This design was run with modified .lib files in place of the original ASAP7 PDK's. Gate delays, capacitances and power were changed (see the excerpt below), so these are not the results of the original ASAP7. The PDK's .lef, .gds and wire RC files are unchanged.

### config.mk
export PLATFORM = asap7
export DESIGN_NAME = sr_latch_sequencer
export DESIGN_NICKNAME = d
export VERILOG_FILES = /design/src/rtl/sr_seq_pkg.sv /design/src/rtl/sr_latch_sequencer_rr_arbiter.sv /design/src/rtl/sr_latch_sequencer.sv
export SDC_FILE = /design/constraint.sdc
export NUM_CORES = 1
export LEC_CHECK = 0
export BUFFER_PORTS_ARGS = -buffer_cell BUFx3_ASAP7_75t_R
export CAP_MARGIN = 20
export CORE_MARGIN = 0.75
export CORE_UTILIZATION = 50
export CORNER = TC
export CTS_BUF_LIST = BUFx8_ASAP7_75t_R BUFx16f_ASAP7_75t_R
export CTS_CLUSTER_SIZE = 40
export DETAILED_ROUTE_END_ITERATION = 12
export GPL_TIMING_DRIVEN = 1
export PLACE_DENSITY = 0.81
export SLEW_MARGIN = 25
export SYNTH_ARGS = -nofsm -noshare
export SYNTH_HDL_FRONTEND = slang
export SYNTH_SLANG_ARGS = --single-unit
export TC_NLDM_LIB_FILES = /design/modified/asap7sc7p5t_AO_RVT_TT_nldm_211120.lib /design/modified/asap7sc7p5t_INVBUF_RVT_TT_nldm_220122.lib /design/modified/asap7sc7p5t_OA_RVT_TT_nldm_211120.lib /design/modified/asap7sc7p5t_SIMPLE_RVT_TT_nldm_211120.lib /design/modified/asap7sc7p5t_SEQ_RVT_TT_nldm_220123.lib
### constraint.sdc
# times in ps, capacitances in fF
create_clock -name clk -period 535 [get_ports clk]
set_input_delay 26.75 -clock clk [delete_from_list [all_inputs] [get_ports clk]]
set_output_delay 26.75 -clock clk [all_outputs]
set_load 1 [all_outputs]
### src/rtl/sr_seq_pkg.sv
`default_nettype none
// ============================================================================
// Module      : sr_seq_pkg
// Description : Shared definitions for the SR latch sequencer. Holds the FSM
//               state encoding and a ceiling-log2 helper for sizing the
//               counters and index registers.
// Ports       : none (package)
// Revision    : 1.0 - initial release
// ============================================================================
package sr_seq_pkg;

    localparam int         c_ST_W      = 2;
    localparam logic [1:0] c_ST_IDLE   = 2'd0;
    localparam logic [1:0] c_ST_PULSE  = 2'd1;
    localparam logic [1:0] c_ST_SETTLE = 2'd2;
    localparam logic [1:0] c_ST_CHECK  = 2'd3;

    // Ceiling log2, never below 1 so the result is always a legal width.
    function automatic int clog2(input int value);
        int result;
        result = 1;
        for (int i = 1; i < 31; i++) begin
            if ((1 << i) < value) begin
                result = i + 1;
            end
        end
        return result;
    endfunction

endpackage
`default_nettype wire

### src/rtl/sr_latch_sequencer_rr_arbiter.sv
`default_nettype none
// ============================================================================
// Module      : rr_arbiter
// Description : Combinational round-robin picker. Returns the first eligible
//               requester at or after the pointer, wrapping modulo N.
// Ports       : i_eligible [N]     - one bit per eligible requester
//               i_ptr      [IDX_W] - starting position of the search
//               o_valid            - at least one requester is eligible
//               o_gnt_idx  [IDX_W] - index of the selected requester
// Revision    : 1.0 - initial release
// ============================================================================
module rr_arbiter
    import sr_seq_pkg::*;
#(
    parameter int N     = 4,
    parameter int IDX_W = clog2(N)
) (
    input  logic [N-1:0]     i_eligible,
    input  logic [IDX_W-1:0] i_ptr,
    output logic             o_valid,
    output logic [IDX_W-1:0] o_gnt_idx
);

    int w_cand;

    // Scan from the farthest offset back to the pointer so the candidate
    // closest to the pointer is the last writer and therefore wins.
    always_comb begin
        o_valid   = 1'b0;
        o_gnt_idx = '0;
        w_cand    = 0;
        for (int k = N - 1; k >= 0; k--) begin
            w_cand = int'(i_ptr) + k;
            if (w_cand >= N) begin
                w_cand = w_cand - N;
            end
            if (i_eligible[w_cand[IDX_W-1:0]]) begin
                o_valid   = 1'b1;
                o_gnt_idx = w_cand[IDX_W-1:0];
            end
        end
    end

endmodule
`default_nettype wire

### src/rtl/sr_latch_sequencer.sv
`default_nettype none
// ============================================================================
// Module      : sr_latch_sequencer
// Description : Sole driver of a NOR SR latch shared by N_REQ clients.
//               Grants set/clear requests round-robin, drives a fixed-width
//               s or r pulse, lets the latch settle, then checks q and acks.
// Ports       : clk, rst            - clock, synchronous active-high reset
//               req_set/req_clr [N] - level requests, held until ack
//               latch_q             - latch output
//               latch_s/latch_r     - registered latch drives (never both 1)
//               ack [N]             - one-hot completion pulse
//               err                 - q mismatch after settle, with ack
//               conflict            - some client requested set and clr
//               busy                - sequencer is not IDLE
// Revision    : 1.0 - initial release
// ============================================================================
module sr_latch_sequencer
    import sr_seq_pkg::*;
#(
    parameter int N_REQ      = 4,
    parameter int PULSE_CYC  = 2,
    parameter int SETTLE_CYC = 2
) (
    input  logic             clk,
    input  logic             rst,
    input  logic [N_REQ-1:0] req_set,
    input  logic [N_REQ-1:0] req_clr,
    input  logic             latch_q,
    output logic             latch_s,
    output logic             latch_r,
    output logic [N_REQ-1:0] ack,
    output logic             err,
    output logic             conflict,
    output logic             busy
);

    localparam int c_IDX_W = clog2(N_REQ);
    localparam int c_MAXC  = (PULSE_CYC > SETTLE_CYC) ? PULSE_CYC : SETTLE_CYC;
    localparam int c_CNT_W = clog2(c_MAXC + 1);

    logic [c_ST_W-1:0]  r_state, w_state_next;
    logic [c_CNT_W-1:0] r_cnt, w_cnt_next;
    logic [c_IDX_W-1:0] r_gnt_idx, w_gnt_next;
    logic [c_IDX_W-1:0] r_ptr, w_ptr_next;
    logic               r_exp, w_exp_next;
    logic               r_latch_s, r_latch_r, r_err, r_conflict;
    logic [N_REQ-1:0]   r_ack;
    logic [N_REQ-1:0]   w_elig;
    logic               w_arb_valid;
    logic [c_IDX_W-1:0] w_arb_idx;

    // A client asking for both set and clear is simply not eligible.
    assign w_elig = req_set ^ req_clr;

    rr_arbiter #(
        .N     (N_REQ),
        .IDX_W (c_IDX_W)
    ) u_arb (
        .i_eligible (w_elig),
        .i_ptr      (r_ptr),
        .o_valid    (w_arb_valid),
        .o_gnt_idx  (w_arb_idx)
    );

    always_comb begin
        w_state_next = r_state;
        w_cnt_next   = r_cnt;
        w_gnt_next   = r_gnt_idx;
        w_exp_next   = r_exp;
        w_ptr_next   = r_ptr;
        case (r_state)
            c_ST_IDLE: begin
                if (w_arb_valid) begin
                    w_gnt_next = w_arb_idx;
                    w_exp_next = req_set[w_arb_idx];
                    // Latch already holds the target value: skip the pulse.
                    if (latch_q == w_exp_next) begin
                        w_state_next = c_ST_CHECK;
                    end else begin
                        w_state_next = c_ST_PULSE;
                        w_cnt_next   = c_CNT_W'(PULSE_CYC - 1);
                    end
                end
            end
            c_ST_PULSE: begin
                if (r_cnt == '0) begin
                    w_state_next = c_ST_SETTLE;
                    w_cnt_next   = c_CNT_W'(SETTLE_CYC - 1);
                end else begin
                    w_cnt_next = r_cnt - 1'b1;
                end
            end
            c_ST_SETTLE: begin
                if (r_cnt == '0) begin
                    w_state_next = c_ST_CHECK;
                end else begin
                    w_cnt_next = r_cnt - 1'b1;
                end
            end
            c_ST_CHECK: begin
                w_state_next = c_ST_IDLE;
                w_ptr_next   = (r_gnt_idx == c_IDX_W'(N_REQ - 1)) ? '0 : r_gnt_idx + 1'b1;
            end
            default: begin
                w_state_next = c_ST_IDLE;
            end
        endcase
    end

    // Outputs are registered from the next-state decode so they line up
    // exactly with the state they belong to.
    always_ff @(posedge clk) begin
        if (rst) begin
            r_state    <= c_ST_IDLE;
            r_cnt      <= '0;
            r_gnt_idx  <= '0;
            r_ptr      <= '0;
            r_exp      <= 1'b0;
            r_latch_s  <= 1'b0;
            r_latch_r  <= 1'b0;
            r_ack      <= '0;
            r_err      <= 1'b0;
            r_conflict <= 1'b0;
        end else begin
            r_state    <= w_state_next;
            r_cnt      <= w_cnt_next;
            r_gnt_idx  <= w_gnt_next;
            r_ptr      <= w_ptr_next;
            r_exp      <= w_exp_next;
            r_latch_s  <= (w_state_next == c_ST_PULSE) &&  w_exp_next;
            r_latch_r  <= (w_state_next == c_ST_PULSE) && !w_exp_next;
            r_ack      <= (w_state_next == c_ST_CHECK) ? (N_REQ'(1) << w_gnt_next) : '0;
            // Sampled on the edge into CHECK, i.e. after the settle window.
            r_err      <= (w_state_next == c_ST_CHECK) && (latch_q != w_exp_next);
            r_conflict <= (r_state == c_ST_IDLE) && (|(req_set & req_clr));
        end
    end

    assign latch_s  = r_latch_s;
    assign latch_r  = r_latch_r;
    assign ack      = r_ack;
    assign err      = r_err;
    assign conflict = r_conflict;
    assign busy     = (r_state != c_ST_IDLE);

endmodule
`default_nettype wire

### asap7_excerpts/config.mk
# From asap7/config.mk (excerpt)
# The design's config.mk overrides what is set with ?=.
export DONT_USE_CELLS          = *x1p*_ASAP7* *xp*_ASAP7*
export DONT_USE_CELLS          += SDF* ICG*
export MIN_ROUTING_LAYER       ?= M2
export MIN_CLK_ROUTING_LAYER   ?= M4
export MAX_ROUTING_LAYER       ?= M7
### asap7_excerpts/tech.lef
# From asap7/lef/asap7_tech_1x_201209.lef (excerpt)
LAYER M2
  TYPE ROUTING ;
  DIRECTION HORIZONTAL ;
  WIDTH 0.018 ;
  PITCH 0.045 0.036 ;
END M2
LAYER M3
  TYPE ROUTING ;
  DIRECTION VERTICAL ;
  PITCH 0.036 ;
  WIDTH 0.018 ;
END M3
LAYER M4
  TYPE ROUTING ;
  DIRECTION HORIZONTAL ;
  PITCH 0.048 ;
  WIDTH 0.024 ;
END M4
LAYER M5
  TYPE ROUTING ;
  DIRECTION VERTICAL ;
  PITCH 0.048 ;
  WIDTH 0.024 ;
END M5
LAYER M6
  TYPE ROUTING ;
  DIRECTION HORIZONTAL ;
  PITCH 0.064 ;
  WIDTH 0.032 ;
END M6
LAYER M7
  TYPE ROUTING ;
  DIRECTION VERTICAL ;
  PITCH 0.064 ;
  WIDTH 0.032 ;
  TYPE ROUTING ;
  DIRECTION VERTICAL ;
END M7
# From asap7/lef/asap7sc7p5t_28_R_1x_220121a.lef (excerpt)
SITE asap7sc7p5t
  CLASS CORE ;
  SIZE 0.054 BY 0.270 ;
END asap7sc7p5t
### asap7_excerpts/setRC.tcl
# From asap7/setRC.tcl (excerpt)
# kohm/um and fF/um, for estimates until the routed wires are extracted.
set_layer_rc -layer M2 -resistance 4.62311E-02 -capacitance 1.84542E-01
set_layer_rc -layer M3 -resistance 3.63251E-02 -capacitance 1.53955E-01
set_layer_rc -layer M4 -resistance 2.03083E-02 -capacitance 1.89434E-01
set_layer_rc -layer M5 -resistance 1.93005E-02 -capacitance 1.71593E-01
set_layer_rc -layer M6 -resistance 1.18619E-02 -capacitance 1.76146E-01
set_layer_rc -layer M7 -resistance 1.25311E-02 -capacitance 1.47030E-01
set_wire_rc -signal -resistance 3.23151E-02 -capacitance 1.73323E-01
set_wire_rc -clock -resistance 5.13971E-02 -capacitance 1.44549E-01
### asap7_excerpts/modified/cells.lib
/* modified .lib (not the original values) */
/* Excerpt of the modified library that the flow read. Cells: for some kinds of gate, the type with
   the most total area after synthesis of run 1. Some cells of the worst setup path after layout of
   run 1 are included. Some of that path's arcs have their delay table, with only the index points
   near the path's slews and loads. Of an arc's conditions, only those that set its delay on the
   path are kept. Further tables are examples, with their first few index points only. Units and
   nominal conditions, the same in each file, are given once. Other cells, attributes and tables are
   omitted. */
/* /design/modified/asap7sc7p5t_AO_RVT_TT_nldm_211120.lib (modified) */
library (asap7sc7p5t_AO_RVT_TT_nldm_211120) {
  delay_model : table_lookup;
  capacitive_load_unit (1,ff);
  leakage_power_unit : "1pW";
  time_unit : "1ps";
  voltage_unit : "1V";
  input_threshold_pct_fall : 50;
  input_threshold_pct_rise : 50;
  nom_voltage : 0.7;
  output_threshold_pct_fall : 50;
  output_threshold_pct_rise : 50;
  slew_lower_threshold_pct_fall : 10;
  slew_lower_threshold_pct_rise : 10;
  slew_upper_threshold_pct_fall : 90;
  slew_upper_threshold_pct_rise : 90;
  lu_table_template (delay_template_7x7_x1) {
    variable_1 : input_net_transition;
    variable_2 : total_output_net_capacitance;
  }
  cell (AO21x1_ASAP7_75t_R) {
    area : 0.08748;
    leakage_power () {
      value : 60.6665;
    }
    pin (Y) {
      direction : output;
      function : "(A1 * A2) + (B)";
      max_capacitance : 46.08;
    }
    pin (A1) {
      direction : input;
      capacitance : 0.43926;
    }
    pin (A2) {
      direction : input;
      capacitance : 0.450316;
    }
    pin (B) {
      direction : input;
      capacitance : 0.450882;
    }
  }
  cell (AO222x2_ASAP7_75t_R) {
    area : 0.17496;
    pin (Y) {
      direction : output;
      function : "(A1 * A2) + (B1 * B2) + (C1 * C2)";
      max_capacitance : 92.16;
      timing () {
        related_pin : "B2";
        timing_sense : positive_unate;
        timing_type : combinational;
        when : "(A1 * !A2 * B1 * C1 * !C2)";
        cell_fall (delay_template_7x7_x1) {
          index_1 ("5, 10, 20");
          index_2 ("1.44, 2.88");
          values ( \
            "56.6752, 62.6273", \
            "58.4918, 64.4466", \
            "61.8691, 67.8104" \
          );
        }
      }
    }
    pin (A1) {
      direction : input;
      capacitance : 0.432888;
    }
    pin (A2) {
      direction : input;
      capacitance : 0.406586;
    }
    pin (B1) {
      direction : input;
      capacitance : 0.430074;
    }
    pin (B2) {
      direction : input;
      capacitance : 0.394246;
    }
    pin (C1) {
      direction : input;
      capacitance : 0.465424;
    }
    pin (C2) {
      direction : input;
      capacitance : 0.431172;
    }
  }
}
/* /design/modified/asap7sc7p5t_INVBUF_RVT_TT_nldm_220122.lib (modified) */
library (asap7sc7p5t_INVBUF_RVT_TT_nldm_211120) {
  lu_table_template (delay_template_7x7_x1) {
    variable_1 : input_net_transition;
    variable_2 : total_output_net_capacitance;
  }
  cell (BUFx6f_ASAP7_75t_R) {
    area : 0.1458;
    leakage_power () {
      value : 175.987;
    }
    pin (Y) {
      direction : output;
      function : "A";
      max_capacitance : 184.32;
      timing () {
        related_pin : "A";
        timing_sense : positive_unate;
        timing_type : combinational;
        cell_rise (delay_template_7x7_x1) {
          index_1 ("5, 10, 20");
          index_2 ("2.88, 5.76");
          values ( \
            "19.3893, 22.5857", \
            "21.6743, 24.864", \
            "26.0377, 29.2145" \
          );
        }
      }
    }
    pin (A) {
      direction : input;
      capacitance : 1.17881;
    }
  }
  cell (INVx1_ASAP7_75t_R) {
    area : 0.04374;
    leakage_power () {
      value : 38.8807;
    }
    pin (Y) {
      direction : output;
      function : "!A";
      max_capacitance : 46.08;
      timing () {
        related_pin : "A";
        timing_sense : negative_unate;
        timing_type : combinational;
        cell_rise (delay_template_7x7_x1) {
          index_1 ("5, 10");
          index_2 ("0.72, 1.44");
          values ( \
            "7.80508, 11.1206", \
            "9.83028, 13.126" \
          );
        }
      }
    }
    pin (A) {
      direction : input;
      capacitance : 0.508341;
    }
  }
}
/* /design/modified/asap7sc7p5t_OA_RVT_TT_nldm_211120.lib (modified) */
library (asap7sc7p5t_OA_RVT_TT_nldm_211120) {
  lu_table_template (delay_template_7x7_x1) {
    variable_1 : input_net_transition;
    variable_2 : total_output_net_capacitance;
  }
  power_lut_template (power_template_7x7_x1) {
    variable_1 : input_transition_time;
    variable_2 : total_output_net_capacitance;
  }
  cell (OA211x2_ASAP7_75t_R) {
    area : 0.11664;
    leakage_power () {
      value : 91.8987;
    }
    pin (Y) {
      direction : output;
      function : "(A1 * B * C) + (A2 * B * C)";
      max_capacitance : 92.16;
      internal_power () {
        related_pin : "C";
        when : "(!A1 * A2 * B)";
        rise_power (power_template_7x7_x1) {
          index_1 ("5, 10, 20");
          index_2 ("1.44, 2.88, 5.76");
          values ( \
            "0.195223, 0.201635, 0.209828", \
            "0.193178, 0.199735, 0.208491", \
            "0.191722, 0.197776, 0.206005" \
          );
        }
      }
    }
    pin (A1) {
      direction : input;
      capacitance : 0.42464;
    }
    pin (A2) {
      direction : input;
      capacitance : 0.44971;
    }
    pin (B) {
      direction : input;
      capacitance : 0.342616;
    }
    pin (C) {
      direction : input;
      capacitance : 0.351875;
    }
  }
  cell (OA31x2_ASAP7_75t_R) {
    area : 0.2187;
    pin (Y) {
      direction : output;
      function : "(A1 * B1) + (A2 * B1) + (A3 * B1)";
      max_capacitance : 92.16;
      timing () {
        related_pin : "A3";
        timing_sense : positive_unate;
        timing_type : combinational;
        cell_fall (delay_template_7x7_x1) {
          index_1 ("10, 20, 40, 80");
          index_2 ("1.44, 2.88");
          values ( \
            "39.6314, 45.2729", \
            "44.1554, 49.7705", \
            "52.3317, 58.1116", \
            "63.3076, 69.1203" \
          );
        }
      }
    }
    pin (A1) {
      direction : input;
      capacitance : 0.767128;
    }
    pin (A2) {
      direction : input;
      capacitance : 0.771096;
    }
    pin (A3) {
      direction : input;
      capacitance : 0.925367;
    }
    pin (B1) {
      direction : input;
      capacitance : 0.436566;
    }
  }
}
/* /design/modified/asap7sc7p5t_SIMPLE_RVT_TT_nldm_211120.lib (modified) */
library (asap7sc7p5t_SIMPLE_RVT_TT_nldm_211120) {
  lu_table_template (delay_template_7x7_x1) {
    variable_1 : input_net_transition;
    variable_2 : total_output_net_capacitance;
  }
  power_lut_template (power_template_7x7_x1) {
    variable_1 : input_transition_time;
    variable_2 : total_output_net_capacitance;
  }
  cell (AND2x2_ASAP7_75t_R) {
    area : 0.08748;
    leakage_power () {
      value : 112.34;
    }
    pin (Y) {
      direction : output;
      function : "(A * B)";
      max_capacitance : 92.16;
      internal_power () {
        related_pin : "B";
        rise_power (power_template_7x7_x1) {
          index_1 ("5, 10, 20");
          index_2 ("1.44, 2.88");
          values ( \
            "0.131323, 0.137268", \
            "0.128786, 0.134666", \
            "0.124217, 0.12763" \
          );
        }
      }
    }
    pin (A) {
      direction : input;
      capacitance : 0.502659;
    }
    pin (B) {
      direction : input;
      capacitance : 0.547375;
    }
  }
  cell (AND3x4_ASAP7_75t_R) {
    area : 0.20412;
    pin (Y) {
      direction : output;
      function : "(A * B * C)";
      max_capacitance : 184.32;
      timing () {
        related_pin : "B";
        timing_sense : positive_unate;
        timing_type : combinational;
        cell_rise (delay_template_7x7_x1) {
          index_1 ("20, 40, 80");
          index_2 ("2.88, 5.76, 11.52");
          values ( \
            "51.8946, 58.9303, 70.6502", \
            "59.2673, 66.3294, 78.2166", \
            "70.5082, 77.7821, 89.8149" \
          );
        }
      }
    }
    pin (A) {
      direction : input;
      capacitance : 1.03471;
    }
    pin (B) {
      direction : input;
      capacitance : 0.990957;
    }
    pin (C) {
      direction : input;
      capacitance : 1.02418;
    }
  }
  cell (NAND2x1_ASAP7_75t_R) {
    area : 0.08748;
    leakage_power () {
      value : 65.6896;
    }
    pin (Y) {
      direction : output;
      function : "(!A) + (!B)";
      max_capacitance : 46.08;
    }
    pin (A) {
      direction : input;
      capacitance : 1.17832;
    }
    pin (B) {
      direction : input;
      capacitance : 1.17849;
    }
  }
  cell (NAND3x1_ASAP7_75t_R) {
    area : 0.16038;
    pin (Y) {
      direction : output;
      function : "(!A) + (!B) + (!C)";
      max_capacitance : 46.08;
      timing () {
        related_pin : "C";
        timing_sense : negative_unate;
        timing_type : combinational;
        cell_rise (delay_template_7x7_x1) {
          index_1 ("40, 80, 160");
          index_2 ("2.88, 5.76");
          values ( \
            "35.7917, 47.3903", \
            "49.0784, 62.4189", \
            "68.3298, 86.0682" \
          );
        }
      }
    }
    pin (A) {
      direction : input;
      capacitance : 1.53936;
    }
    pin (B) {
      direction : input;
      capacitance : 1.49979;
    }
    pin (C) {
      direction : input;
      capacitance : 1.43752;
    }
  }
  cell (NOR2x1_ASAP7_75t_R) {
    area : 0.08748;
    leakage_power () {
      value : 42.6727;
    }
    pin (Y) {
      direction : output;
      function : "(!A * !B)";
      max_capacitance : 46.08;
      timing () {
        related_pin : "A";
        timing_sense : negative_unate;
        timing_type : combinational;
        cell_rise (delay_template_7x7_x1) {
          index_1 ("5, 10");
          index_2 ("0.72, 1.44");
          values ( \
            "12.7247, 16.5714", \
            "14.7862, 18.6633" \
          );
        }
      }
    }
    pin (A) {
      direction : input;
      capacitance : 1.07146;
    }
    pin (B) {
      direction : input;
      capacitance : 1.08838;
    }
  }
  cell (OR4x1_ASAP7_75t_R) {
    area : 0.10206;
    leakage_power () {
      value : 40.8604;
    }
    pin (Y) {
      direction : output;
      function : "(A) + (B) + (C) + (D)";
      max_capacitance : 46.08;
    }
    pin (A) {
      direction : input;
      capacitance : 0.47694;
    }
    pin (B) {
      direction : input;
      capacitance : 0.441484;
    }
    pin (C) {
      direction : input;
      capacitance : 0.438222;
    }
    pin (D) {
      direction : input;
      capacitance : 0.453786;
    }
  }
  cell (OR4x2_ASAP7_75t_R) {
    area : 0.11664;
    pin (Y) {
      direction : output;
      function : "(A) + (B) + (C) + (D)";
      max_capacitance : 92.16;
      timing () {
        related_pin : "D";
        timing_sense : positive_unate;
        timing_type : combinational;
        cell_fall (delay_template_7x7_x1) {
          index_1 ("5, 10, 20");
          index_2 ("2.88, 5.76");
          values ( \
            "84.2354, 96.6738", \
            "86.0185, 98.4668", \
            "89.1211, 101.593" \
          );
        }
      }
    }
    pin (A) {
      direction : input;
      capacitance : 0.475402;
    }
    pin (B) {
      direction : input;
      capacitance : 0.441262;
    }
    pin (C) {
      direction : input;
      capacitance : 0.438659;
    }
    pin (D) {
      direction : input;
      capacitance : 0.45259;
    }
  }
  cell (XOR2x2_ASAP7_75t_R) {
    area : 0.16038;
    leakage_power () {
      value : 131.612;
    }
    pin (Y) {
      direction : output;
      function : "(A * !B) + (!A * B)";
      max_capacitance : 92.16;
      timing () {
        related_pin : "A";
        timing_sense : positive_unate;
        timing_type : combinational;
        when : "!B";
        cell_rise (delay_template_7x7_x1) {
          index_1 ("5, 10");
          index_2 ("1.44, 2.88");
          values ( \
            "35.6119, 41.6515", \
            "37.4768, 43.5123" \
          );
        }
      }
    }
    pin (A) {
      direction : input;
      capacitance : 0.865587;
    }
    pin (B) {
      direction : input;
      capacitance : 0.913709;
    }
  }
}
/* /design/modified/asap7sc7p5t_SEQ_RVT_TT_nldm_220123.lib (modified) */
library (asap7sc7p5t_SEQ_RVT_TT_nldm_220123) {
  lu_table_template (delay_template_7x7) {
    variable_1 : input_net_transition;
    variable_2 : total_output_net_capacitance;
  }
  power_lut_template (passive_power_template_7x1) {
    variable_1 : input_transition_time;
  }
  cell (DFFHQNx1_ASAP7_75t_R) {
    area : 0.2916;
    leakage_power () {
      value : 119.463;
    }
    pin (QN) {
      direction : output;
      function : "IQN";
      max_capacitance : 46.08;
      timing () {
        related_pin : "CLK";
        timing_sense : non_unate;
        timing_type : rising_edge;
        cell_fall (delay_template_7x7) {
          index_1 ("5, 10, 20");
          index_2 ("0.72, 1.44");
          values ( \
            "59.4694, 66.3241", \
            "61.7472, 68.6001", \
            "66.0328, 72.8876" \
          );
        }
      }
    }
    pin (CLK) {
      direction : input;
      capacitance : 0.541199;
      internal_power () {
        when : "(!D * !QN)";
        fall_power (passive_power_template_7x1) {
          index_1 ("5, 10");
          values ( \
            "0.413163, 0.410692" \
          );
        }
      }
    }
    pin (D) {
      direction : input;
      capacitance : 0.637057;
    }
    ff (IQN,IQNN) {
      clocked_on : "CLK";
      next_state : "!D";
    }
  }
}
# results with the modified .lib
Yosys cells after proc, flatten, opt, wreduce, memory -nomap -nowiden
Index checks and enable logic that the tools add are counted.

word-level totals
  flip-flop bits (word level) = 17
  input port bits = 11

cells by class
  $add $sub $neg = 9
  magnitude comparators = 9
  equal/unequal tests = 11
  shift operators = 1
  mux-type cells = 37
  bitwise operators = 3
  reductions and logical operators = 12

operators by type and width
  operator                                                                             number
  2-bit two-way mux                                                                    19
  2-bit by 3-bit less-than comparator with 1-bit output, second input constant         5
  1-bit two-way mux                                                                    11
  1-bit binary-select mux with 2-bit select                                            5
  2-bit by 1-bit subtractor with 2-bit output, second input constant                   5
  3-bit greater-or-equal comparator, second input constant                             3
  2-bit equality test, second input constant                                           4
  2-bit one-hot mux with 4 select lines                                                1
  2-bit by 2-bit adder with 3-bit output, second input constant                        2
  2-bit one-hot mux with 3 select lines                                                1
  4-bit AND                                                                            1
  2-bit by 1-bit equality test with 1-bit output, second input constant                2
  1-bit logical AND                                                                    4
  2-bit logical NOT                                                                    2
  2-bit inequality test, second input constant                                         2
  4-bit AND reduction                                                                  1
  4-bit OR reduction                                                                   1
  1-bit by 2-bit left shift with 4-bit output, first input constant                    1
  4-bit bitwise XOR                                                                    1
  2-bit by 1-bit adder with 3-bit output, second input constant                        1
  2-bit by 3-bit greater-or-equal comparator with 1-bit output, second input constant  1
  3-bit nonzero test                                                                   1
  2-bit by 1-bit adder with 2-bit output, second input constant                        1
  2-bit by 1-bit inequality test with 1-bit output, second input constant              1
  other kinds (6)                                                                      6

Logic depth before layout (Yosys ltp)
Gate-level depths: netlist of run 1.

  depth after elaboration = 18
  gate-level depth with buffers = 10
  gate-level depth less buffers = 7

By module
Synthesis of run 1 repeated with hierarchy kept, for this count alone.

unflattened totals
  cells, all modules = 122
  area, all modules = 15.163 µm²

by module, submodules not included
  module              instances  cells an instance  area each (µm²)  sequential area each (µm²)
  sr_latch_sequencer  1          107                13.793           4.957
  rr_arbiter          1          15                 1.371            0.000

Least setup slack after synthesis of run 1
OpenSTA, ideal clock, no wires.

  path kind = reg2reg
  start = register r_ptr[0]
  end = register r_ack[0] (netlist: ack[0])
  arrival = 502.9 ps
  data required time = 514.3 ps
  slack = 11.4 ps
  cell stages (with the launch flop) = 9
  buffers on the path = 1
  clock period less this slack = 523.6 ps
  path through = DFFHQNx1 AND2x2 AO222x2 OA31x2 OR4x2 NAND3x1 AND3x4 OA211x2 BUFx6f

between the ends
  longest elaborated chain between the ends = 18

ends and longest elaborated chain
  element                                                                                           line                                                                      text
  from (decl)                                                                                       sr_latch_sequencer.sv:44                                                  logic [c_IDX_W-1:0] r_ptr, w_ptr_next;
  from (signal assigned)                                                                            sr_latch_sequencer.sv:128                                                 r_ptr <= w_ptr_next;
  2-bit by 2-bit adder with 3-bit output                                                            sr_latch_sequencer_rr_arbiter.sv:33                                       w_cand = int'(i_ptr) + k;
  3-bit greater-or-equal comparator or 2-bit by 1-bit subtractor with 2-bit output (tied branches)  sr_latch_sequencer_rr_arbiter.sv:34, sr_latch_sequencer_rr_arbiter.sv:35
  2-bit two-way mux                                                                                 sr_latch_sequencer_rr_arbiter.sv:34                                       if (w_cand >= N) begin
  1-bit binary-select mux with 2-bit select                                                         sr_latch_sequencer_rr_arbiter.sv:37                                       if (i_eligible[w_cand[IDX_W-1:0]]) begin
  1-bit two-way mux (not written as such)                                                           sr_latch_sequencer_rr_arbiter.sv:37
  2-bit two-way mux (4 in series)                                                                   sr_latch_sequencer_rr_arbiter.sv:37
  1-bit binary-select mux with 2-bit select                                                         sr_latch_sequencer.sv:75                                                  w_exp_next = req_set[w_arb_idx];
  1-bit two-way mux (not written as such)                                                           sr_latch_sequencer.sv:75
  1-bit equality test                                                                               sr_latch_sequencer.sv:77                                                  if (latch_q == w_exp_next) begin
  2-bit two-way mux                                                                                 sr_latch_sequencer.sv:77
  2-bit two-way mux                                                                                 sr_latch_sequencer.sv:73                                                  if (w_arb_valid) begin
  2-bit one-hot mux with 4 select lines                                                             sr_latch_sequencer.sv:71                                                  case (r_state)
  2-bit equality test                                                                               sr_latch_sequencer.sv:132                                                 r_ack <= (w_state_next == c_ST_CHECK) ? (N_REQ'(1) << w_gnt_next) : '0;
  1-bit inverter (no source line)                                                                   --
  2-bit OR reduction (no source line)                                                               --
  to (signal assigned)                                                                              sr_latch_sequencer.sv:132
  to (decl)                                                                                         sr_latch_sequencer.sv:47                                                  logic [N_REQ-1:0] r_ack;

Several ways; a longest one is shown, not always the timed one. The select of a mux whose other input is x is not followed.
A chain may end at the register's enable or synchronous reset.

Final worst setup path of run 1
  start = register r_ptr[0]
  end = register r_ack[2] (netlist: ack[2])

Same word-level chain as after synthesis.

The excerpt's cells in the synthesized netlist of run 1
cells by type
  library cell                   number  total area (µm²)
  DFFHQNx1                       17      4.957
  OA211x2                        11      1.283
  AND2x2                         12      1.050
  XOR2x2                         6       0.962
  AO21x1                         9       0.787
  INVx1                          17      0.744
  BUFx6f                         5       0.729
  NAND2x1                        8       0.700
  NOR2x1                         7       0.612
  OR4x1                          3       0.306
  OA31x2                         1       0.219
  AND3x4                         1       0.204
  AO222x2                        1       0.175
  NAND3x1                        1       0.160
  OR4x2                          1       0.117
  types not in the excerpt (17)  45      4.986
  all cells                      145     17.992

Worst setup path after layout of run 1, arc by arc
With extracted wires. A load is pins plus wire; the timer also models wire resistance, so a delay can differ from the table's value at that load.

launch
  path kind = reg2reg
  clock arrival at the launching flip-flop = 59.7 ps

arc by arc
  library cell  arc        edge in and out  wire delay to the input (ps)  input slew (ps)  output load (fF)  cell delay (ps)  arrival at the output (ps)
  DFFHQNx1      CLK to QN  rise to fall     0.0                           19.8             1.35              71.9             131.6
  AND2x2        A to Y     fall to fall     0.1                           31.5             0.88              46.7             178.4
  AO222x2       B2 to Y    fall to fall     0.1                           14.3             1.79              61.3             239.9
  OA31x2        A3 to Y    fall to fall     0.1                           22.9             0.71              42.5             282.5
  OR4x2         D to Y     fall to fall     0.1                           17.0             4.33              94.1             376.7
  NAND3x1       C to Y     fall to rise     0.7                           48.5             3.17              39.8             417.1
  AND3x4        B to Y     rise to rise     0.3                           45.6             4.68              65.2             482.5
  OA211x2       A1 to Y    rise to rise     0.2                           32.2             0.77              51.0             533.7

at the end point
  arrival = 533.8 ps
  data required time = 579.8 ps
  slack = 46.0 ps

# results with the modified .lib
==> results.py, run 1 <==
metrics = {
    "sta": {
        "fin_tns_setup_ps": 0,
        "fin_skew_ps": 2.057,
        "grt_setup_unrepaired": "no",
        "final_setup_fails": 0,
        "final-max-slew-violation-count": 0,
        "max_freq_ghz": 2.045,
        "hold_slack_ps": 8.480,
        "timing.final.crit_period_ps": 489.0,
        "fin_crit_sh": 0.9140,
        "slew_at_the_pin_closest_to_its_max_slew_limit_ps": 99.79,
        "report.final.hold_viol_count": 0,
        "timing.slew.headroom": 0.6882,
    },
    "pwr": {
        "combPwrFrac": 0.529,
        "power-per-cell-area_nw_per_um2": 9090,
        "total_power_mw": 0.1845,
        "max-vdd-ir-drop_uv": 2618,
        "leakage_nw": 9.239,
        "swShare": 0.3849,
        "internal_power_mw": 0.1135,
        "power_frac_seq": 0.263,
        "net-switching-power_mw": 0.07101,
        "share_clk_of_total_power": 0.207,
    },
    "floorplan": {
        "floorplan.initialDensity": 0.5342,
        "floorplan.die.width_um": 7.498,
        "coreArea_um2": 33.68,
        "dieHeight_um": 7.498,
        "top_level_ports": 20,
        "die_area_um2": 56.22,
        "placement_rows": 21,
    },
    "yosys": {
        "ys_dominant_reg_cell": "DFFHQNx1_ASAP7_75t_R",
        "synth_warnings": 1,
        "number_of_library_cell_types_mapped_by_synthesis": 32,
        "mappedNetlistNets": 156,
        "syn_inst": 145,
        "synthesis.area_per_instance_um2": 0.1241,
        "async_set_or_reset_register_ratio_after_synthesis": 0,
        "mappedNetlistArea_um2": 17.99,
        "synth_seq_cells": 17,
        "seq_area_frac_synth": 0.2755,
    },
    "routing": {
        "routed-via-count": 1292,
        "drt_wl_total_um": 299,
        "drt-vias-per-instance": 6.492,
        "post_route_ant_nets": 0,
        "drt_iter0_markers": 44,
        "drc": 0,
        "1st_pass_router_iterations": 2,
        "routedWlPerCell_um": 1.503,
    },
    "finish": {
        "layout.filler_cells": 172,
        "layoutNonFillerInstCount": 199,
        "multiInputGateArea_um2": 10.86,
        "insertedDiodeCount": 0,
        "layout-drive-gt1-share": 0.4331,
        "layout-area-overhead-vs-synth_pct": 12.80,
        "net_count_final": 169,
        "ff_latch_area_um2": 4.957,
    },
    "clock_network": {
        "worst_setup_hold_path_clk_slew_ps": 20,
        "clock_latency_ps": 60,
        "tritoncts_clock_tree": "built",
        "cts-root-buf": "BUFx8_ASAP7_75t_R",
        "max-clock-path-buffers": 2,
        "tritoncts.num_buffers": 3,
        "clkSinkCount": 17,
        "post_cts_resized": 0,
        "clock_tree.htree_level_count": 1,
    },
    "placed_design": {
        "placement.io_buffers": 19,
        "dpl.hpwl_um": 233.8,
        "placedCellCount": 194,
        "gp_congestion": 0.5190,
    },
    "setup_path": {
        "path_max_fanout": 7,
        "worst-setup-path-type": "reg -> reg",
        "cp.required_ps": 580,
        "end_kind": "flip-flop",
        "worst_setup_path_start_kind": "flip-flop",
        "timing.critical_path.arrival_ps": 534,
    },
    "global_routing": {
        "grt_pass1_wl_um": 507,
        "grt-ovfl-total": 0,
        "grt_util_all_layers": 0.06946,
        "largest_net_degree_at_the_start_of_global_routing": 11,
        "grt_pass1_vias": 1223,
    },
    "status": {
        "run_status": "complete, no violations",
    },
    "flow_run": {
        "max_cap_violation_count": 0,
    },
    "worst_hold_path": {
        "hp-class": "in -> reg",
    },
}
[cells in the final DEF (no fill, tap or decap), types with 6 or more instances in the layout]
cell type,instances
BUFx3_ASAP7_75t_R,21
INVx1_ASAP7_75t_R,17
DFFHQNx1_ASAP7_75t_R,17
AND2x2_ASAP7_75t_R,12
OA211x2_ASAP7_75t_R,11
AO21x1_ASAP7_75t_R,9
NAND2x1_ASAP7_75t_R,8
NOR2x1_ASAP7_75t_R,7
XOR2x2_ASAP7_75t_R,6
AND3x1_ASAP7_75t_R,6
AND4x1_ASAP7_75t_R,6
[synthesized netlist by cell type, drive strengths merged (4+ instances only)]
| cell | instances | area, um^2 |
|---|---|---|
| OR4 | 4 | 0.4228 |
| AO21 | 10 | 0.8894 |
| AND4 | 7 | 0.7290 |
| XNOR2 | 4 | 0.6707 |
| DFFHQN | 17 | 4.957 |
| AND2 | 12 | 1.050 |
| NOR2 | 7 | 0.6124 |
| AND3 | 7 | 0.7290 |
| NAND2 | 8 | 0.6998 |
| INV | 17 | 0.7436 |
| OA211 | 11 | 1.283 |
| BUF | 14 | 1.429 |
| XOR2 | 6 | 0.9623 |
[power by group through the flow]
stage	Combinational (mW)	Clock [mW]	Sequential (mW)
6_report	0.0977	0.0383	0.0486
5_1_grt	0.103	0.0399	0.0495
4_1_cts	0.0976	0.0383	0.0487
3_5_place_dp	0.0967	0	0.0498
3_3_place_gp	0.0955	0	0.0496
2_1_floorplan	0.0941	0	0.0458
[area by class of cell]
type	count	share of cell area
sequential	17	0.2443
multi-input combinational	97	0.5352
timing repair buffer	22	0.09411
clock inverter	1	0.003592
inverter	17	0.03664
clock buffer	3	0.02586
tap	42	0.06034
[critical path, stage by stage, from the launching register on]
cell,delay (ps)
DFFHQNx1_ASAP7_75t_R,72
AND2x2_ASAP7_75t_R,47
AO222x2_ASAP7_75t_R,61
OA31x2_ASAP7_75t_R,42
OR4x2_ASAP7_75t_R,94
NAND3x1_ASAP7_75t_R,40
AND3x4_ASAP7_75t_R,65
OA211x2_ASAP7_75t_R,51
[kinds of logic (layout without fill, tap and decap cells)]
kind of cell    count (synthesis)  after routing  synth area share
compound gates                 34             34            0.2261
flops                          17             17            0.2755
simple gates                   53             53            0.2869
buf+inv                        31             43            0.1207
xor+xnor                       10             10           0.09076
[timing repair]
action / 4_1_cts / 5_1_grt
hold buffers: 1 / 0
hold endpoints to repair: 3 / 0
setup buffers: 0 / 0
[registers in the layout, summed over array words and instances, names as in the netlist]
name,count
r_gnt_idx,2
r_cnt,2
err,1
latch_s,1
r_exp,1
latch_r,1
r_ptr,2
r_state,2
conflict,1
ack,4
[metrics by stage]
step           cell area (um^2)  utilization  worst slack [ps]
6_report                  20.30       0.6026             46.00
2_1_floorplan             17.99            -             11.41
4_1_cts                   20.30       0.6026             47.86
5_1_grt                   20.30       0.6026             35.36
3_5_place_dp              19.62       0.5827             43.51
3_3_place_gp              19.62       0.5827             49.08
[routing by layer]
layer / wire length [um] / track usage / vias up
M6: 0 / 0 / 0
M5: 9 / 0.02177 / 0
M1: - / - / 517
M3: 149 / 0.1414 / 71
M7: 0 / 0 / -
M4: 26 / 0.01988 / 16
M2: 114 / 0.1546 / 688
[path summary, 6_finish.rpt]
kind,end,start,slack [ps],depth (start not counted)
worst max-delay path,ack[2],r_ptr[0],46,7
worst min-delay path,r_cnt[1],rst,8,3
worst max register to register,ack[2],r_ptr[0],46,7
worst min register to register,r_cnt[1],r_cnt[1],113,2
Note: power is estimated with default switching activity, not from simulation.
==> run 2, diff against run 1 <==
CORE_UTILIZATION = 44   (was 50)
PLACE_DENSITY = 0.74   (was 0.81)
# results with the modified .lib
==> run 2 against run 1 <==
- fmax is 0.73% higher
- sequential cell count stayed put
- final cell count is 2.0% higher
- worst setup slack better by 3.5 ps
- critical path depth is 1 higher
- clock skew is 0.15 ps lower
- total power is 1.2% lower
- via count is 6.7% lower
- final area is 0.43% higher
- clock power is 5.2% lower
- clock-buffer cell count stayed put
- largest power group unchanged
- highest routed layer unchanged
==> results.py, run 2 (same netlist as run 1, synthesis figures left out) <==
metrics = {
    "setup_path": {
        "critical_path_buf_inv_count": 2,
        "crit_path_max_incr_delay_ps": 90,
        "worstPathCellList": "BUFx3 > INVx1 > OA222x2 > AND4x1 > OR4x2 > NAND3x1 > AND3x4 > OA211x2",
        "timing.critical_path.arrival_ps": 529,
        "cpLargestDelayFamily": "simple AND/OR/NAND/NOR gates",
        "end_kind": "flip-flop",
        "worst_setup_path_start_kind": "flip-flop",
        "cp_slowest_cell": "OR4x2_ASAP7_75t_R",
        "path_max_fanout": 7,
        "cp.required_ps": 579,
        "worst-setup-path-type": "reg -> reg",
    },
    "global_routing": {
        "largest_net_degree_at_the_start_of_global_routing": 11,
        "grt_util_all_layers": 0.06355,
        "grt_pass1_wl_um": 498,
        "grt_pass1_vias": 1209,
        "grt-ovfl-total": 0,
    },
    "clock_network": {
        "clock_tree.htree_level_count": 1,
        "tritoncts_clock_tree": "built",
        "worst_setup_hold_path_clk_slew_ps": 19,
        "clkSinkCount": 17,
        "max-clock-path-buffers": 2,
        "clock_latency_ps": 59,
        "cts-root-buf": "BUFx8_ASAP7_75t_R",
        "tritoncts.num_buffers": 3,
    },
    "placed_design": {
        "placed_cell_area_um2": 19.74,
        "dpl.hpwl_um": 240,
        "placement.io_buffers": 19,
        "dp_worst_setup_slack_ps": 41.29,
        "placedCellCount": 198,
        "gp_congestion": 0.5249,
    },
    "floorplan": {
        "dieHeight_um": 7.894,
        "top_level_ports": 20,
        "die_area_um2": 62.32,
        "floorplan.die.width_um": 7.894,
        "coreArea_um2": 39.57,
        "floorplan.initialDensity": 0.4547,
        "placement_rows": 23,
    },
    "finish": {
        "net_count_final": 169,
        "insertedDiodeCount": 0,
        "layout_common_cells": "BUFx3_ASAP7_75t_R, INVx1_ASAP7_75t_R, DFFHQNx1_ASAP7_75t_R",
        "layout-drive-gt1-share": 0.4268,
        "largest_register_ffs": 4,
        "layoutNonFillerInstCount": 203,
        "finish.instance_area_um2": 20.38,
        "layout-area-overhead-vs-synth_pct": 13.29,
        "most_frequent_standard_cell_in_the_layout_excluding_fill_and_tap_cells": "BUFx3_ASAP7_75t_R",
        "layout.core_utilization": 0.5151,
    },
    "routing": {
        "routed-via-count": 1205,
        "drc": 0,
        "drt_iter0_markers": 12,
        "drt_wl_total_um": 289,
        "drt-vias-per-instance": 5.936,
        "post_route_ant_nets": 0,
        "1st_pass_router_iterations": 3,
        "routedWlPerCell_um": 1.424,
    },
    "pwr": {
        "leakage_nw": 9.200,
        "power-per-cell-area_nw_per_um2": 8938,
        "max-vdd-ir-drop_uv": 2207,
        "total_power_mw": 0.1822,
    },
    "status": {
        "run_status": "complete, no violations",
    },
    "worst_hold_path": {
        "hp-class": "in -> reg",
    },
    "sta": {
        "fin_crit_sh": 0.9074,
        "grt_setup_unrepaired": "no",
        "final_setup_margin_ps": 49.54,
        "hold_slack_ps": 11.00,
        "timing.slew.headroom": 0.6982,
        "slew_at_the_pin_closest_to_its_max_slew_limit_ps": 96.58,
        "fin_tns_setup_ps": 0,
        "final-max-slew-violation-count": 0,
        "report.final.hold_viol_count": 0,
        "fin_skew_ps": 1.904,
        "final_setup_fails": 0,
        "timing.final.crit_period_ps": 485.5,
        "max_freq_ghz": 2.060,
    },
    "flow_run": {
        "max_cap_violation_count": 0,
    },
}
## run 2: changes by cell type in the layout (fill, tap and decap cells not counted)
cell and change:
INVx1_ASAP7_75t_R +1, INVx3_ASAP7_75t_R -1
## run 2: area by class of cell
class | instances | area, um^2
fillers | 195 | 19.19
multi-input cells | 97 | 10.86
flip-flops and latches | 17 | 4.957
repair buffers | 22 | 1.910
well taps | 46 | 1.341
inverters | 17 | 0.7436
clock buffers | 3 | 0.5249
clock inverters | 1 | 0.04374
## run 2: power by group
group / internal [mW] / switching [mW] / leakage, nW / total, mW
logic: 0.0502 / 0.0470 / 6.90 / 0.0972
clock network: 0.0234 / 0.0130 / 0.327 / 0.0363
registers: 0.0395 / 0.00918 / 1.98 / 0.0487
total: 0.113 / 0.0691 / 9.20 / 0.182
## run 2: final timing paths
path | start | to | slack (ps) | depth (start not counted)
worst max-delay path | r_ptr[1] | err | 50 | 8
worst min-delay path | rst | r_cnt[1] | 11 | 3
worst max register to register | r_ptr[1] | err | 50 | 8
worst min register to register | r_cnt[1] | r_cnt[1] | 112 | 2
## run 2: worst min-delay path: cells and delay by family
family / cells / cell delay (ps)
buffers and inverters: 2 / 44
AO/OA/AOI/OAI: 1 / 16
## run 2: per-layer routing
metal,GRT usage,wire length (um)
M2,0.1228,106
M3,0.1452,151
M4,0.01470,21
M5,0.02290,10
M6,0,0
M7,0,0
## run 2: what timing repair did
action                                  in CTS  in global routing
endpoints found under the setup margin       0                  0
resized for setup                            0                  0
setup buffers                                0                  0
hold buffers                                 1                  0
hold endpoints to repair                     3                  0
==> run 3, diff against run 2 <==
ABC_AREA = 1   (was not set)
CORE_ASPECT_RATIO = 0.6   (was not set)
PLACE_DENSITY = 0.73   (was 0.74)
# results with the modified .lib
==> run 3 against run 2 <==
- area after synthesis up 24%
- sequential power up 15%
- final cell count is 24% higher
- sequential share of layout area is 4.6 points lower
- clock-buffer cell count did not move
- non-clock buffer count down 1
- core utilization decreased by 0.54 points
- critical path depth up 5
- total power grew 64%
- die area increased by 20%
- worst setup slack worse by 22 ps
- critical endpoint unchanged
==> results.py, run 3 <==
metrics = {
    "yosys": {
        "ys_dominant_reg_cell": "DFFHQNx1_ASAP7_75t_R",
        "synth_top_cells_by_area": "NAND3x1_ASAP7_75t_R, DFFHQNx1_ASAP7_75t_R, NAND2x1_ASAP7_75t_R",
        "synth_seq_cells": 17,
        "number_of_library_cell_types_mapped_by_synthesis": 26,
        "synth_warnings": 1,
        "yosys.area.top_type_share": 0.2441,
        "post-synth-top-count-cell": "NAND2x1_ASAP7_75t_R",
        "synth.largest_area_cell": "NAND3x1_ASAP7_75t_R",
        "async_set_or_reset_register_ratio_after_synthesis": 0,
        "syn_inst": 194,
        "seq_area_frac_synth": 0.2219,
        "synthesis.area_per_instance_um2": 0.1151,
        "mappedNetlistNets": 205,
        "synth.cells.most_frequent": "NAND2x1_ASAP7_75t_R, INVx1_ASAP7_75t_R, NAND3x1_ASAP7_75t_R",
        "mappedNetlistArea_um2": 22.34,
    },
    "routing": {
        "drt_iter0_markers": 23,
        "routed-via-count": 1489,
        "drc": 0,
        "1st_pass_router_iterations": 4,
        "post_route_ant_nets": 0,
        "drt_wl_total_um": 359,
        "drt-vias-per-instance": 5.909,
        "routedWlPerCell_um": 1.425,
    },
    "pwr": {
        "share_clk_of_total_power": 0.133,
        "power-per-cell-area_nw_per_um2": 11840,
        "leakage_nw": 11.67,
        "combPwrFrac": 0.679,
        "swShare": 0.5216,
        "max-vdd-ir-drop_uv": 4262,
        "power_frac_seq": 0.188,
        "net-switching-power_mw": 0.1560,
        "internal_power_mw": 0.1431,
    },
    "floorplan": {
        "floorplan.initialDensity": 0.4506,
        "coreArea_um2": 49.57,
        "die_area_um2": 75.09,
        "floorplan.die.width_um": 10.70,
        "dieHeight_um": 7.019,
        "top_level_ports": 20,
        "placement_rows": 20,
    },
    "sta": {
        "final_setup_margin_ps": 28.01,
        "fin_skew_ps": 2.243,
        "timing.slew.headroom": 0.6626,
        "grt_setup_unrepaired": "no",
        "fin_tns_setup_ps": 0,
        "max_freq_ghz": 1.972,
        "report.final.hold_viol_count": 0,
        "fin_crit_sh": 0.9477,
        "timing.final.crit_period_ps": 507.0,
        "final_setup_fails": 0,
        "final-max-slew-violation-count": 0,
        "slew_at_the_pin_closest_to_its_max_slew_limit_ps": 108.0,
    },
    "placed_design": {
        "placedCellCount": 247,
        "gp_congestion": 0.5637,
        "placed_cell_area_um2": 24.54,
        "placement.io_buffers": 19,
        "dp_worst_setup_slack_ps": 13.48,
        "dpl.hpwl_um": 307.4,
    },
    "worst_hold_path": {
        "hp-class": "in -> reg",
    },
    "clock_network": {
        "cts-root-buf": "BUFx8_ASAP7_75t_R",
        "clock_tree.htree_level_count": 1,
        "tritoncts_clock_tree": "built",
        "post_cts.repair.setup_buffers": 0,
        "worst_setup_hold_path_clk_slew_ps": 21,
        "max-clock-path-buffers": 2,
        "clkSinkCount": 17,
        "tritoncts.num_buffers": 3,
        "clock_latency_ps": 61,
    },
    "global_routing": {
        "grt_util_all_layers": 0.06270,
        "grt_pass1_wl_um": 605,
        "grt_pass1_vias": 1391,
        "largest_net_degree_at_the_start_of_global_routing": 12,
        "grt-ovfl-total": 0,
    },
    "setup_path": {
        "path_max_fanout": 6,
        "cp.required_ps": 582,
        "worst_setup_path_start_kind": "flip-flop",
        "end_kind": "flip-flop",
        "timing.critical_path.arrival_ps": 554,
        "worst-setup-path-type": "reg -> reg",
    },
    "status": {
        "run_status": "complete, no violations",
    },
    "finish": {
        "layout-area-overhead-vs-synth_pct": 13.12,
        "layout_common_cells": "NAND2x1_ASAP7_75t_R, INVx1_ASAP7_75t_R, NAND3x1_ASAP7_75t_R",
        "layout-drive-gt1-share": 0.2500,
        "layout.filler_cells": 273,
        "most_frequent_standard_cell_in_the_layout_excluding_fill_and_tap_cells": "NAND2x1_ASAP7_75t_R",
        "net_count_final": 224,
        "finish.instance_area_um2": 25.27,
        "insertedDiodeCount": 0,
        "layoutNonFillerInstCount": 252,
        "largest_register_ffs": 4,
    },
    "flow_run": {
        "max_cap_violation_count": 0,
    },
}
-- run 3: cells by family (layout without fill, tap and decap cells) --
family,after synthesis,in the layout,synth area share
DFF,17,17,0.2219
xor gates and xnor gates,4,4,0.03068
and+or+nand+nor,98,98,0.5052
buffers and inverters,51,69,0.1305
AOI/OAI and AO/OA,24,24,0.1116
-- run 3: layout make-up --
class,instances,area (um^2),area share
clock buffer,3,0.5249,0.02077
tap,40,1.166,0.04616
multi-input combinational,126,14.46,0.5724
clock inverter,1,0.1166,0.004616
sequential,17,4.972,0.1968
timing repair buffer,21,1.881,0.07444
inverter,44,2.143,0.08482
-- run 3: path summary, 6_finish.rpt --
check,from,to,slack (ps),cells after the start
setup / recovery,r_ptr[1],err,28,13
hold / removal,latch_q,err,10,4
setup reg to reg,r_ptr[1],err,28,13
hold reg to reg,r_cnt[0],r_cnt[0],80,1
-- run 3: routing by layer --
metal  vias up  routed length (um)  GRT usage
M7           -                   0          0
M6           0                   0          0
M5           0                   5   0.006952
M4          17                  33    0.02416
M3          58                 147     0.1055
M2         788                 172     0.1708
M1         626                   -          -
-- run 3: timing repair --
action,4_1_cts,5_1_grt
setup endpoints to repair,0,1
hold endpoints to repair,4,0
resized for setup,0,1
hold buffers,1,0
-- run 3: worst max-delay path, cell delays in order, from the launching register on --
cell	delay [ps]
DFFHQNx2_ASAP7_75t_R	108
XOR2x1_ASAP7_75t_R	68
NAND3x1_ASAP7_75t_R	33
NAND2x1_ASAP7_75t_R	18
NAND2x1_ASAP7_75t_R	19
NAND2x1_ASAP7_75t_R	24
NAND2x2_ASAP7_75t_R	29
NAND3x1_ASAP7_75t_R	21
NAND3x1_ASAP7_75t_R	35
NAND2x1_ASAP7_75t_R	15
AOI21x1_ASAP7_75t_R	41
XOR2x1_ASAP7_75t_R	53
NAND2x1_ASAP7_75t_R	15
INVx2_ASAP7_75t_R	11
-- run 3: per-stage QoR --
stage	utilization	power (mW)	hold WS, ps
2_1_floorplan	-	0.2403	42.14
4_1_cts	0.5094	0.3007	9.672
5_1_grt	0.5097	0.3129	11.45
3_3_place_gp	0.4950	0.2588	61.78
3_5_place_dp	0.4950	0.2602	62.19
6_report	0.5097	0.2992	9.580
-- run 3: power groups by stage --
| stage | Combinational, mW | Sequential, mW | Clock [mW] |
|---|---|---|---|
| after global routing | 0.214 | 0.0573 | 0.0416 |
| after CTS | 0.204 | 0.0563 | 0.0406 |
| final | 0.203 | 0.0562 | 0.0398 |
| after detailed placement | 0.203 | 0.0576 | 0 |
| after global placement | 0.201 | 0.0574 | 0 |
| after floorplan | 0.187 | 0.0534 | 0 |
